[src/rtl/iq_mixer_dac_if.sv]
// iq_mixer_dac_if: NCO stream, baseband I/Q handshake, flag control and DAC output of the mixer
interface iq_mixer_dac_if #(
  parameter int DW = 13,
  parameter int SW = 13,
  parameter int OW = 14
);
  logic nco_valid_i;
  logic signed [DW-1:0] fsin_i, fcos_i;
  logic signed [SW-1:0] i_data_i, q_data_i;
  logic iq_valid_i, iq_ready_o, flags_clr_i;
  logic [OW-1:0] dac_o;
  logic dac_valid_o, sat_o, underrun_o;
  modport master (
    output nco_valid_i, fsin_i, fcos_i, i_data_i, q_data_i, iq_valid_i, flags_clr_i,
    input  iq_ready_o, dac_o, dac_valid_o, sat_o, underrun_o
  );
  modport slave (
    input  nco_valid_i, fsin_i, fcos_i, i_data_i, q_data_i, iq_valid_i, flags_clr_i,
    output iq_ready_o, dac_o, dac_valid_o, sat_o, underrun_o
  );
endinterface

[src/rtl/iq_mixer_dac.sv]
// iq_mixer_dac: zero-order-hold I/Q upsampler mixing I*cos - Q*sin into a rounded, saturated DAC stream
module iq_mixer_dac #(
  parameter int DW = 13,
  parameter int SW = 13,
  parameter int OW = 14,
  parameter int SHIFT = 11,
  parameter int HOLD = 4,
  parameter int OFFSET_BINARY = 1
) (
  input  logic clk,
  input  logic reset_n,
  input  logic clken,
  iq_mixer_dac_if.slave bus
);
  localparam int PW = DW + SW;
  localparam int AW = PW + 2;
  localparam int CW = $clog2(HOLD + 1);
  localparam logic [OW-1:0] FLIP = OFFSET_BINARY != 0 ? {1'b1, {(OW-1){1'b0}}} : '0;
  typedef enum logic {IDLE, RUN} state_t;
  state_t state, state_d;
  logic signed [SW-1:0] cur_i, cur_q, nxt_i, nxt_q;
  logic nxt_full, accept, beat, last, load, underrun_set;
  logic [CW-1:0] cnt;
  logic signed [PW-1:0] p_i, p_q;
  logic signed [PW:0] sum;
  logic signed [AW-1:0] sh;
  logic v1, v2, hi, lo, dac_valid, sat, underrun;
  logic [OW-1:0] dac, sat_val;
  assign accept = bus.iq_valid_i & ~nxt_full;
  assign beat = clken & bus.nco_valid_i;
  assign last = cnt == CW'(HOLD - 1);
  // accept needs nxt empty and a transfer needs nxt full, so the two never collide
  always_comb begin
    load = state == IDLE ? clken & nxt_full : beat & last & nxt_full;
    underrun_set = (state == RUN) & beat & last & ~nxt_full;
    state_d = load ? RUN : underrun_set ? IDLE : state;
  end
  always_ff @(posedge clk or negedge reset_n)
    if (!reset_n) state <= IDLE;
    else state <= state_d;
  always_ff @(posedge clk or negedge reset_n) begin
    if (!reset_n) begin
      nxt_full <= 1'b0;
      nxt_i <= '0;
      nxt_q <= '0;
      cur_i <= '0;
      cur_q <= '0;
      cnt <= '0;
    end else begin
      if (accept) begin
        nxt_i <= bus.i_data_i;
        nxt_q <= bus.q_data_i;
      end
      nxt_full <= accept | (nxt_full & ~load);
      if (load | underrun_set) begin
        cur_i <= load ? nxt_i : '0;
        cur_q <= load ? nxt_q : '0;
      end
      if (load) cnt <= '0;
      else if ((state == RUN) & beat) cnt <= last ? '0 : cnt + CW'(1);
    end
  end
  // round half up, then clip to the DAC range
  always_comb begin
    sh = (AW'(sum) + AW'(2 ** (SHIFT - 1))) >>> SHIFT;
    hi = sh > AW'(2 ** (OW - 1) - 1);
    lo = sh < AW'(-(2 ** (OW - 1)));
    sat_val = hi ? {1'b0, {(OW-1){1'b1}}} : lo ? {1'b1, {(OW-1){1'b0}}} : sh[OW-1:0];
  end
  always_ff @(posedge clk or negedge reset_n) begin
    if (!reset_n) begin
      p_i <= '0;
      p_q <= '0;
      sum <= '0;
      v1 <= 1'b0;
      v2 <= 1'b0;
      dac <= FLIP;
      dac_valid <= 1'b0;
      sat <= 1'b0;
      underrun <= 1'b0;
    end else begin
      if (clken) begin
        p_i <= PW'(cur_i) * PW'(bus.fcos_i);
        p_q <= PW'(cur_q) * PW'(bus.fsin_i);
        sum <= (PW+1)'(p_i) - (PW+1)'(p_q);
        v1 <= bus.nco_valid_i;
        v2 <= v1;
      end
      if (clken & v2) dac <= sat_val ^ FLIP;
      dac_valid <= clken & v2;
      sat <= (clken & v2 & (hi | lo)) | (sat & ~bus.flags_clr_i);
      underrun <= underrun_set | (underrun & ~bus.flags_clr_i);
    end
  end
  assign bus.iq_ready_o = ~nxt_full;
  assign bus.dac_o = dac;
  assign bus.dac_valid_o = dac_valid;
  assign bus.sat_o = sat;
  assign bus.underrun_o = underrun;
endmodule
[src/flat_wrapper.sv]
// flat-port wrapper written by rule: the top's interface ports become plain ports
module iq_mixer_dac_flat 
#(
  parameter int DW = 13,
  parameter int SW = 13,
  parameter int OW = 14,
  parameter int SHIFT = 11,
  parameter int HOLD = 4,
  parameter int OFFSET_BINARY = 1
)
  (clk, reset_n, clken, bus_nco_valid_i, bus_fsin_i, bus_fcos_i, bus_i_data_i, bus_q_data_i, bus_iq_valid_i, bus_flags_clr_i, bus_iq_ready_o, bus_dac_o, bus_dac_valid_o, bus_sat_o, bus_underrun_o);
  iq_mixer_dac_if #(.DW(DW), .SW(SW), .OW(OW)) bus_i ();
  input  logic clk;
  input  logic reset_n;
  input  logic clken;
  input wire logic [$bits(bus_i.nco_valid_i)-1:0] bus_nco_valid_i;
  input wire logic [$bits(bus_i.fsin_i)-1:0] bus_fsin_i;
  input wire logic [$bits(bus_i.fcos_i)-1:0] bus_fcos_i;
  input wire logic [$bits(bus_i.i_data_i)-1:0] bus_i_data_i;
  input wire logic [$bits(bus_i.q_data_i)-1:0] bus_q_data_i;
  input wire logic [$bits(bus_i.iq_valid_i)-1:0] bus_iq_valid_i;
  input wire logic [$bits(bus_i.flags_clr_i)-1:0] bus_flags_clr_i;
  output wire logic [$bits(bus_i.iq_ready_o)-1:0] bus_iq_ready_o;
  output wire logic [$bits(bus_i.dac_o)-1:0] bus_dac_o;
  output wire logic [$bits(bus_i.dac_valid_o)-1:0] bus_dac_valid_o;
  output wire logic [$bits(bus_i.sat_o)-1:0] bus_sat_o;
  output wire logic [$bits(bus_i.underrun_o)-1:0] bus_underrun_o;
  assign bus_i.nco_valid_i = bus_nco_valid_i;
  assign bus_i.fsin_i = bus_fsin_i;
  assign bus_i.fcos_i = bus_fcos_i;
  assign bus_i.i_data_i = bus_i_data_i;
  assign bus_i.q_data_i = bus_q_data_i;
  assign bus_i.iq_valid_i = bus_iq_valid_i;
  assign bus_i.flags_clr_i = bus_flags_clr_i;
  assign bus_iq_ready_o = bus_i.iq_ready_o;
  assign bus_dac_o = bus_i.dac_o;
  assign bus_dac_valid_o = bus_i.dac_valid_o;
  assign bus_sat_o = bus_i.sat_o;
  assign bus_underrun_o = bus_i.underrun_o;
  iq_mixer_dac #(.DW(DW), .SW(SW), .OW(OW), .SHIFT(SHIFT), .HOLD(HOLD), .OFFSET_BINARY(OFFSET_BINARY)) u_core (.clk(clk), .reset_n(reset_n), .clken(clken), .bus(bus_i));
endmodule
[config.mk]
export PLATFORM = ihp-sg13g2
export DESIGN_NAME = iq_mixer_dac_flat
export DESIGN_NICKNAME = d
export VERILOG_FILES = /design/src/rtl/iq_mixer_dac_if.sv /design/src/rtl/iq_mixer_dac.sv /design/src/flat_wrapper.sv
export SDC_FILE = /design/constraint.sdc
export NUM_CORES = 1
export LEC_CHECK = 0
export ABC_AREA = 1
export BUFFER_PORTS_ARGS = -buffer_cell sg13g2_buf_2
export CORE_UTILIZATION = 40
export CTS_BUF_LIST = sg13g2_buf_8
export CTS_CLUSTER_DIAMETER = 30
export DETAILED_ROUTE_END_ITERATION = 10
export GPL_TIMING_DRIVEN = 0
export PLACE_DENSITY = 0.54
export SLEW_MARGIN = 25
export SYNTH_ARGS = -nofsm -noshare
export SYNTH_HDL_FRONTEND = slang
export SYNTH_SLANG_ARGS = --single-unit
export TNS_END_PERCENT = 30
[constraint.sdc]
create_clock -name clk -period 4.6 [get_ports clk]
set_clock_uncertainty 0.05 [all_clocks]
set_input_delay 1.15 -clock clk [delete_from_list [all_inputs] [get_ports clk]]
set_output_delay 1.15 -clock clk [all_outputs]
set_load 0.01 [all_outputs]
==> metrics.csv, run 1 <==
stage,metric,value,unit
sta,post-route minimum period,4.43,ns
yosys,Synth Register Bits,145,
yosys,Synth Instances,3440,
yosys,Synth Flop Type,dfrbpq_1,
yosys,top cells by instance count after synthesis,"nand2_1, xnor2_1, inv_1, nor2_1, a21oi_1",
clock_network,cts hold-fix bufs,0,
sta,final worst-path setup slack,0.166,ns
detailed_routing,Post-DRT Antenna Nets,0,
global_routing,vias in the first global route,20700,
yosys,top post-synthesis cells by area,"dfrbpq_1, xnor2_1, nand2_1, xor2_1, nor2_1",
detailed_routing,drt pass-1 iters,5,
yosys,Syn. warnings,1,
yosys,Synth top area share,0.184,
clock_network,Root Buffer,buf_8,
layout,area grow syn2layout,8.32,%
sta,Worst slew margin,0.858,
layout,number of diodes,0,
die,Die X,346,um
detailed_routing,number of remaining DRC errors,0,
layout,fin nets,3769,
sta,worst slew pin tran,0.357,ns
die,height of the chip,346,um
yosys,mux contribution to synthesized area,0,
global_routing,GRT Total Usage,0.0931,
clock_network,clock slew at reported path FFs,0.03,ns
die,DIE AREA,120000,um2
sta,final hold violations,0,
die,num rows,81,
yosys,Syn Nets,3498,
sta,RSZ-0062 raised after global routing,true,
setup_path,startpoint types,input pin,
layout,share of layout cells above drive strength 1,0.0908,
yosys,Yosys top cell by area,dfrbpq_1,
clock_network,CTS tree,built,
sta,Max Clock Freq,226,MHz
yosys,synthesized-area fraction occupied by and/or/nand/nor cells,0.329,
setup_path,CP most frequent cell,nand2_2,
clock_network,# clock sinks,145,
placed_design,GP Congestion,0.474,
setup_path,endpoint class of the critical path,register,
clock_network,maximum root-to-sink buffer count,3,
sta,final max-slew violation count,0,
clock_network,clock latency on the worst-skew pair,0.32,ns
setup_path,WS Path Type,in2reg,
yosys,compound-gate portion of the synthesized area,0.131,
flow_run,max-cap violation count,0,
setup_path,Critical-path top delay cell,xor2_1,
global_routing,antenna violations before repair,0,
global_routing,largest net degree at the start of global routing,17,
placed_design,DP Wirelength,74600,um
detailed_routing,drt total wl,87700,um
global_routing,total gr overflow,0,
die,Tapcells,0,
sta,max-fanout violation count,1,
sta,final setup fails,0,
setup_path,worst path arrival time,4.57,ns
yosys,xor/xnor cell area share of the yosys netlist,0.250,
detailed_routing,DR iter-0 viols,947,
setup_path,critical path required time,4.73,ns
setup_path,Buf/Inv on CP,4,
hold_path,HP Class,reg2reg,
yosys,combinational family with the most area after synthesis,simple AND/OR/NAND/NOR gates,
detailed_routing,Avg WL per Cell,23.6,um
die,core area,95100,um2
setup_path,Crit path max-delay family,XOR/XNOR gates,
yosys,count of cell types in the netlist,31,
status,failing checks,max-fanout violations,
detailed_routing,Via Count,21500,
placed_design,port bufs,50,
clock_network,Max H-tree Level,5,
placed_design,pre-CTS setup slack,-0.314,ns
setup_path,Max stage delay on crit path,0.18,ns
yosys,"Seq/Total Area, Yosys",0.184,
die,Boundary Pins,76,
die,initial core utilization,0.407,
yosys,"count leader, synth",nand2_1,
clock_network,CTS Buf Count,49,
yosys,Mean Syn Cell Area,11.2,um2
global_routing,first-pass GRT wire length,134000,um
yosys,Synth Cell Area,38700,um2
status,outcome,"complete, but fails checks",
setup_path,worst-path maximum fanout,8,
sta,Tcrit/Tclk final,0.964,
detailed_routing,post-DR vias/cell,5.77,
layout,# fillers,6223,
cell type report:
class | count | area, um2 | area share
clock inverters | 15 | 81.6 | 0.00195
plain buffers | 153 | 1940 | 0.0462
flip-flops and latches | 145 | 7100 | 0.170
inverters | 381 | 2090 | 0.0499
repair buffers | 225 | 2030 | 0.0484
clock buffers | 49 | 1160 | 0.0276
multi-input cells | 2756 | 27500 | 0.656
sequential cells by signal, indices dropped and copies added (netlist names):
signal,count
u_core.p_i,26
u_core.p_q,26
u_core.sum,17
u_core.bus.dac_o,14
u_core.cur_i,13
u_core.cur_q,13
u_core.nxt_i,13
u_core.nxt_q,13
u_core.cnt,3
u_core.bus.dac_valid_o,1
u_core.bus.sat_o,1
u_core.bus.underrun_o,1
u_core.nxt_full,1
u_core.state,1
u_core.v1,1
u_core.v2,1
routing by layer:
metal,up-vias,global-route usage,part of all wire,wire [um]
Metal1,11300,-,-,-
Metal5,-,0,0.000023,2
Metal2,9691,0.232,0.54,47400
Metal4,2,0.00417,0.038,3340
Metal3,463,0.145,0.42,36900
layout by cell type (no fill, tap or decap), types with 5 or more instances in the layout:
master	netlist	final
nand2_1	622	615
xnor2_1	426	426
nor2_1	363	362
buf_16	5	8
nor2b_1	92	90
buf_1	65	208
nand3b_1	14	14
nand2_2	89	96
a21o_1	73	73
o21ai_1	132	132
inv_1	374	387
nand3_1	143	143
a21oi_2	4	5
buf_4	23	26
buf_8	28	82
or2_1	12	12
a21oi_1	272	271
a22oi_1	37	37
inv_2	7	9
and2_1	65	65
nor3_1	27	27
xor2_1	240	240
dfrbpq_1	145	145
buf_2	37	103
nand2b_1	132	132
cell families (layout without fill, tap and decap cells):
kind of cell | after synthesis | count (layout)
xor+xnor | 666 | 666
buf+inv | 539 | 823
flops | 145 | 145
simple gates | 1570 | 1570
compound gates | 520 | 520
stage by stage:
step / utilization / std cells / setup TNS, ns / cell area [um2] / hold slack, ns
CTS: 0.433 / 3668 / 0 / 41200 / 0.239
floorplan: - / 3440 / 0 / 38700 / 0.209
finish: 0.441 / 3724 / 0 / 41900 / 0.235
global placement: 0.411 / 3490 / -0.0666 / 39100 / 0.221
global route: 0.441 / 3724 / -0.211 / 41900 / 0.250
detailed placement: 0.420 / 3603 / -1.56 / 39900 / 0.232
path summary, 6_finish.rpt:
check,from,to,slack [ns],cells after the start
hold reg to reg,u_core.cnt[2]$_DFFE_PN0P_,u_core.cnt[2]$_DFFE_PN0P_,0.23,2
max in group asynchronous,reset_n,u_core.p_i[13]$_DFFE_PN0P_,2.02,7
min in group asynchronous,reset_n,u_core.sum[16]$_DFFE_PN0P_,1.39,3
setup / recovery,bus_fcos_i[1],u_core.p_i[25]$_DFFE_PN0P_,0.17,32
setup reg to reg,u_core.cur_i[1]$_DFFE_PN0P_,u_core.p_i[25]$_DFFE_PN0P_,0.52,33
hold / removal,u_core.cnt[2]$_DFFE_PN0P_,u_core.cnt[2]$_DFFE_PN0P_,0.23,2
worst reg2reg max path, delay by kind of cell, from the launching register on:
kind / cells / stage delay [ns]
AOI/OAI and AO/OA: 3 / 0.42
xor gates and xnor gates: 10 / 1.51
buffers and inverters: 4 / 0.58
DFF: 1 / 0.18
and+or+nand+nor: 16 / 1.19
what timing repair did:
action,CTS,global route
endpoints found under the setup margin,1,12
gates resized for setup,0,69
pin swaps,0,72
setup buffers,1,61
cloned,0,0
Power of run 1 is left out: the tool's default activity adds up to more than one toggle a clock period on the data nets, which glitch-free logic cannot reach.
==> inputs of run 2 (changes only) <==
--- a/config.mk
+++ b/config.mk
@@ -7,12 +7,14 @@
 export LEC_CHECK = 0
 export ABC_AREA = 1
 export BUFFER_PORTS_ARGS = -buffer_cell sg13g2_buf_2
+export CELL_PAD_IN_SITES_DETAIL_PLACEMENT = 0
+export CELL_PAD_IN_SITES_GLOBAL_PLACEMENT = 1
 export CORE_UTILIZATION = 40
 export CTS_BUF_LIST = sg13g2_buf_8
 export CTS_CLUSTER_DIAMETER = 30
 export DETAILED_ROUTE_END_ITERATION = 10
 export GPL_TIMING_DRIVEN = 0
-export PLACE_DENSITY = 0.54
+export PLACE_DENSITY = 0.69
 export SLEW_MARGIN = 25
 export SYNTH_ARGS = -nofsm -noshare
 export SYNTH_HDL_FRONTEND = slang
==> run 2 against run 1 <==
  * The flow still finishes with violations (max-fanout violations)
  * Maximum frequency down 0.23%
  * Non-clock buffer count up 8
  * Sequential share of layout area about the same
  * Core utilization up 0.092 points
  * Via count down 0.16%
  * First-iteration DRC count up 16%
  * Critical path type unchanged
  * Largest cell class unchanged
==> metrics.csv, run 2 (synthesized netlist as in run 1, its figures left out) <==
stage,metric,value,unit,change
status,outcome,"complete, but fails checks",,
status,failing checks,max-fanout violations,,
setup_path,startpoint types,input pin,,
placed_design,port bufs,50,,unchanged
layout,"commonest non-fill, non-tap cells in the layout","nand2_1, xnor2_1, inv_1, nor2_1, a21oi_1",,
clock_network,cts hold-fix bufs,0,,unchanged
setup_path,Levels on crit path,33,,+3.1%
setup_path,reg2reg path depth,32,,-3.0%
sta,post-route minimum period,4.44,ns,+0.0100 ns
setup_path,worst-path maximum fanout,8,,unchanged
sta,final setup fails,0,,unchanged
clock_network,Max H-tree Level,5,,unchanged
clock_network,# clock sinks,145,,unchanged
die,DIE AREA,120000,um2,unchanged
placed_design,area post-placement,39900,um2,about the same
global_routing,total gr overflow,0,,unchanged
detailed_routing,Via Count,21500,,-0.16%
setup_path,CP Launch Point,bus_fsin_i[6],,
clock_network,CTS Buf Count,49,,unchanged
die,height of the chip,346,um,unchanged
detailed_routing,DR iter-0 viols,1101,,+16%
sta,final max-slew violation count,0,,unchanged
clock_network,clock latency on the worst-skew pair,0.33,ns,about the same
detailed_routing,Post-DRT Antenna Nets,0,,unchanged
placed_design,GP Congestion,0.469,,-1.0%
layout,fin nets,3777,,+0.21%
placed_design,dpl cells,3601,,-0.056%
layout,Final Util,0.441,,+0.000916
die,Tapcells,0,,unchanged
detailed_routing,drt pass-1 iters,7,,+2
die,core area,95100,um2,unchanged
detailed_routing,drt total wl,88900,um,+1.3%
layout,Final Instance Count excl. Fillers,3732,,+0.21%
die,initial core utilization,0.407,,unchanged
setup_path,Buf/Inv on CP,5,,+1
sta,Worst slew margin,0.847,,-0.0107
layout,number of diodes,0,,unchanged
die,Die X,346,um,unchanged
global_routing,first-pass GRT wire length,136000,um,+1.1%
sta,final hold violations,0,,unchanged
global_routing,antenna violations before repair,0,,unchanged
setup_path,Max stage delay on crit path,0.23,ns,+0.05 ns
setup_path,Crit path max-delay family,XOR/XNOR gates,,
clock_network,CTS tree,built,,
setup_path,WS Path Type,in2reg,,
setup_path,worst path arrival time,4.59,ns,+0.02 ns
setup_path,Critical-path top delay cell,xor2_1,,
layout,share of layout cells above drive strength 1,0.0922,,+0.00141
global_routing,vias in the first global route,20800,,+0.45%
setup_path,R2R Setup Slk,0.60,ns,+0.08 ns
global_routing,GRT Total Usage,0.0950,,+0.00189
clock_network,maximum root-to-sink buffer count,3,,unchanged
flow_run,max-cap violation count,0,,unchanged
global_routing,largest net degree at the start of global routing,17,,unchanged
sta,worst slew pin tran,0.384,ns,+0.0269 ns
die,Boundary Pins,76,,unchanged
layout,area grow syn2layout,8.54,%,
die,num rows,81,,unchanged
hold_path,HP Class,reg2reg,,
layout,biggest regs,"u_core.p_i: 26 flops, u_core.p_q: 26 flops, u_core.sum: 17 flops",,
setup_path,end of the critical path,u_core.p_q[22]$_DFFE_PN0P_,,
setup_path,critical path required time,4.75,ns,+0.02 ns
layout,Final Cell Area,42000,um2,+0.21%
setup_path,endpoint class of the critical path,register,,
clock_network,clock slew at reported path FFs,0.03,ns,about the same
detailed_routing,post-DR vias/cell,5.75,,-0.37%
placed_design,DP Wirelength,75000,um,+0.43%
sta,max-fanout violation count,1,,unchanged
setup_path,reg2reg end,u_core.p_q[22]$_DFFE_PN0P_,,
setup_path,reg-to-reg startpoint,u_core.cur_q[1]$_DFFE_PN0P_,,
clock_network,Root Buffer,buf_8,,
layout,"commonest non-fill, non-tap cell in the layout",nand2_1,,
detailed_routing,Avg WL per Cell,23.8,um,+1.1%
sta,Tcrit/Tclk final,0.966,,+0.00218
sta,Max Clock Freq,225,MHz,-0.23%
detailed_routing,number of remaining DRC errors,0,,unchanged
## run 2: cell types whose count changed in the layout (fill, tap and decap cells not counted), sizes merged
cell,delta
buf,+8
## run 2: what timing repair did
item	4_1_cts	5_1_grt
gates resized for setup	0	66
setup buffers	0	68
endpoints found under the setup margin	0	14
## run 2: per-layer routing
layer	wire length [um]	vias up	GRT usage
Metal5	4	-	0
Metal4	3690	2	0.00263
Metal3	36800	462	0.145
Metal2	48400	9664	0.243
Metal1	-	11300	-
## run 2: area by class of cell
class                           instances  area, um2
Multi-Input combinational cell       2756      27500
Fill cell                            6198      53100
Clock buffer                           49       1160
Timing Repair Buffer                  230       1970
Inverter                              381       2090
Buffer                                156       2070
Sequential cell                       145       7100
Clock inverter                         15       81.6
## run 2: through the flow
step / setup slack, ns / TNS [ns] / hold WS (ns)
floorplan: 0.533 / 0 / 0.209
global placement: 0.0198 / 0 / 0.221
detailed placement: -0.265 / -1.57 / 0.225
CTS: 0.0319 / 0 / 0.232
global route: -0.0576 / -0.208 / 0.247
finish: 0.156 / 0 / 0.227
## run 2: how the worst min path moves through the flow
| stage | start | slack [ns] | endpoint | cells past startpoint |
|---|---|---|---|---|
| final | u_core.cnt[2]$_DFFE_PN0P_ | 0.23 | u_core.cnt[2]$_DFFE_PN0P_ | 2 |
| after detailed placement | u_core.cnt[2]$_DFFE_PN0P_ | 0.22 | u_core.cnt[2]$_DFFE_PN0P_ | 2 |
| after CTS | u_core.cnt[2]$_DFFE_PN0P_ | 0.23 | u_core.cnt[2]$_DFFE_PN0P_ | 2 |
| after global placement | u_core.cnt[2]$_DFFE_PN0P_ | 0.22 | u_core.cnt[2]$_DFFE_PN0P_ | 2 |
| after global routing | u_core.cnt[2]$_DFFE_PN0P_ | 0.25 | u_core.cnt[2]$_DFFE_PN0P_ | 2 |
| after floorplan | u_core.cnt[2]$_DFFE_PN0P_ | 0.21 | u_core.cnt[2]$_DFFE_PN0P_ | 2 |
## run 2: tightest hold or removal path: cells and delay by family (launching register included)
family / cells / cell delay, ns
flops: 1 / 0.16
buf+inv: 1 / 0.04
simple gates: 1 / 0.04
Power of run 2 is left out for the same reason.
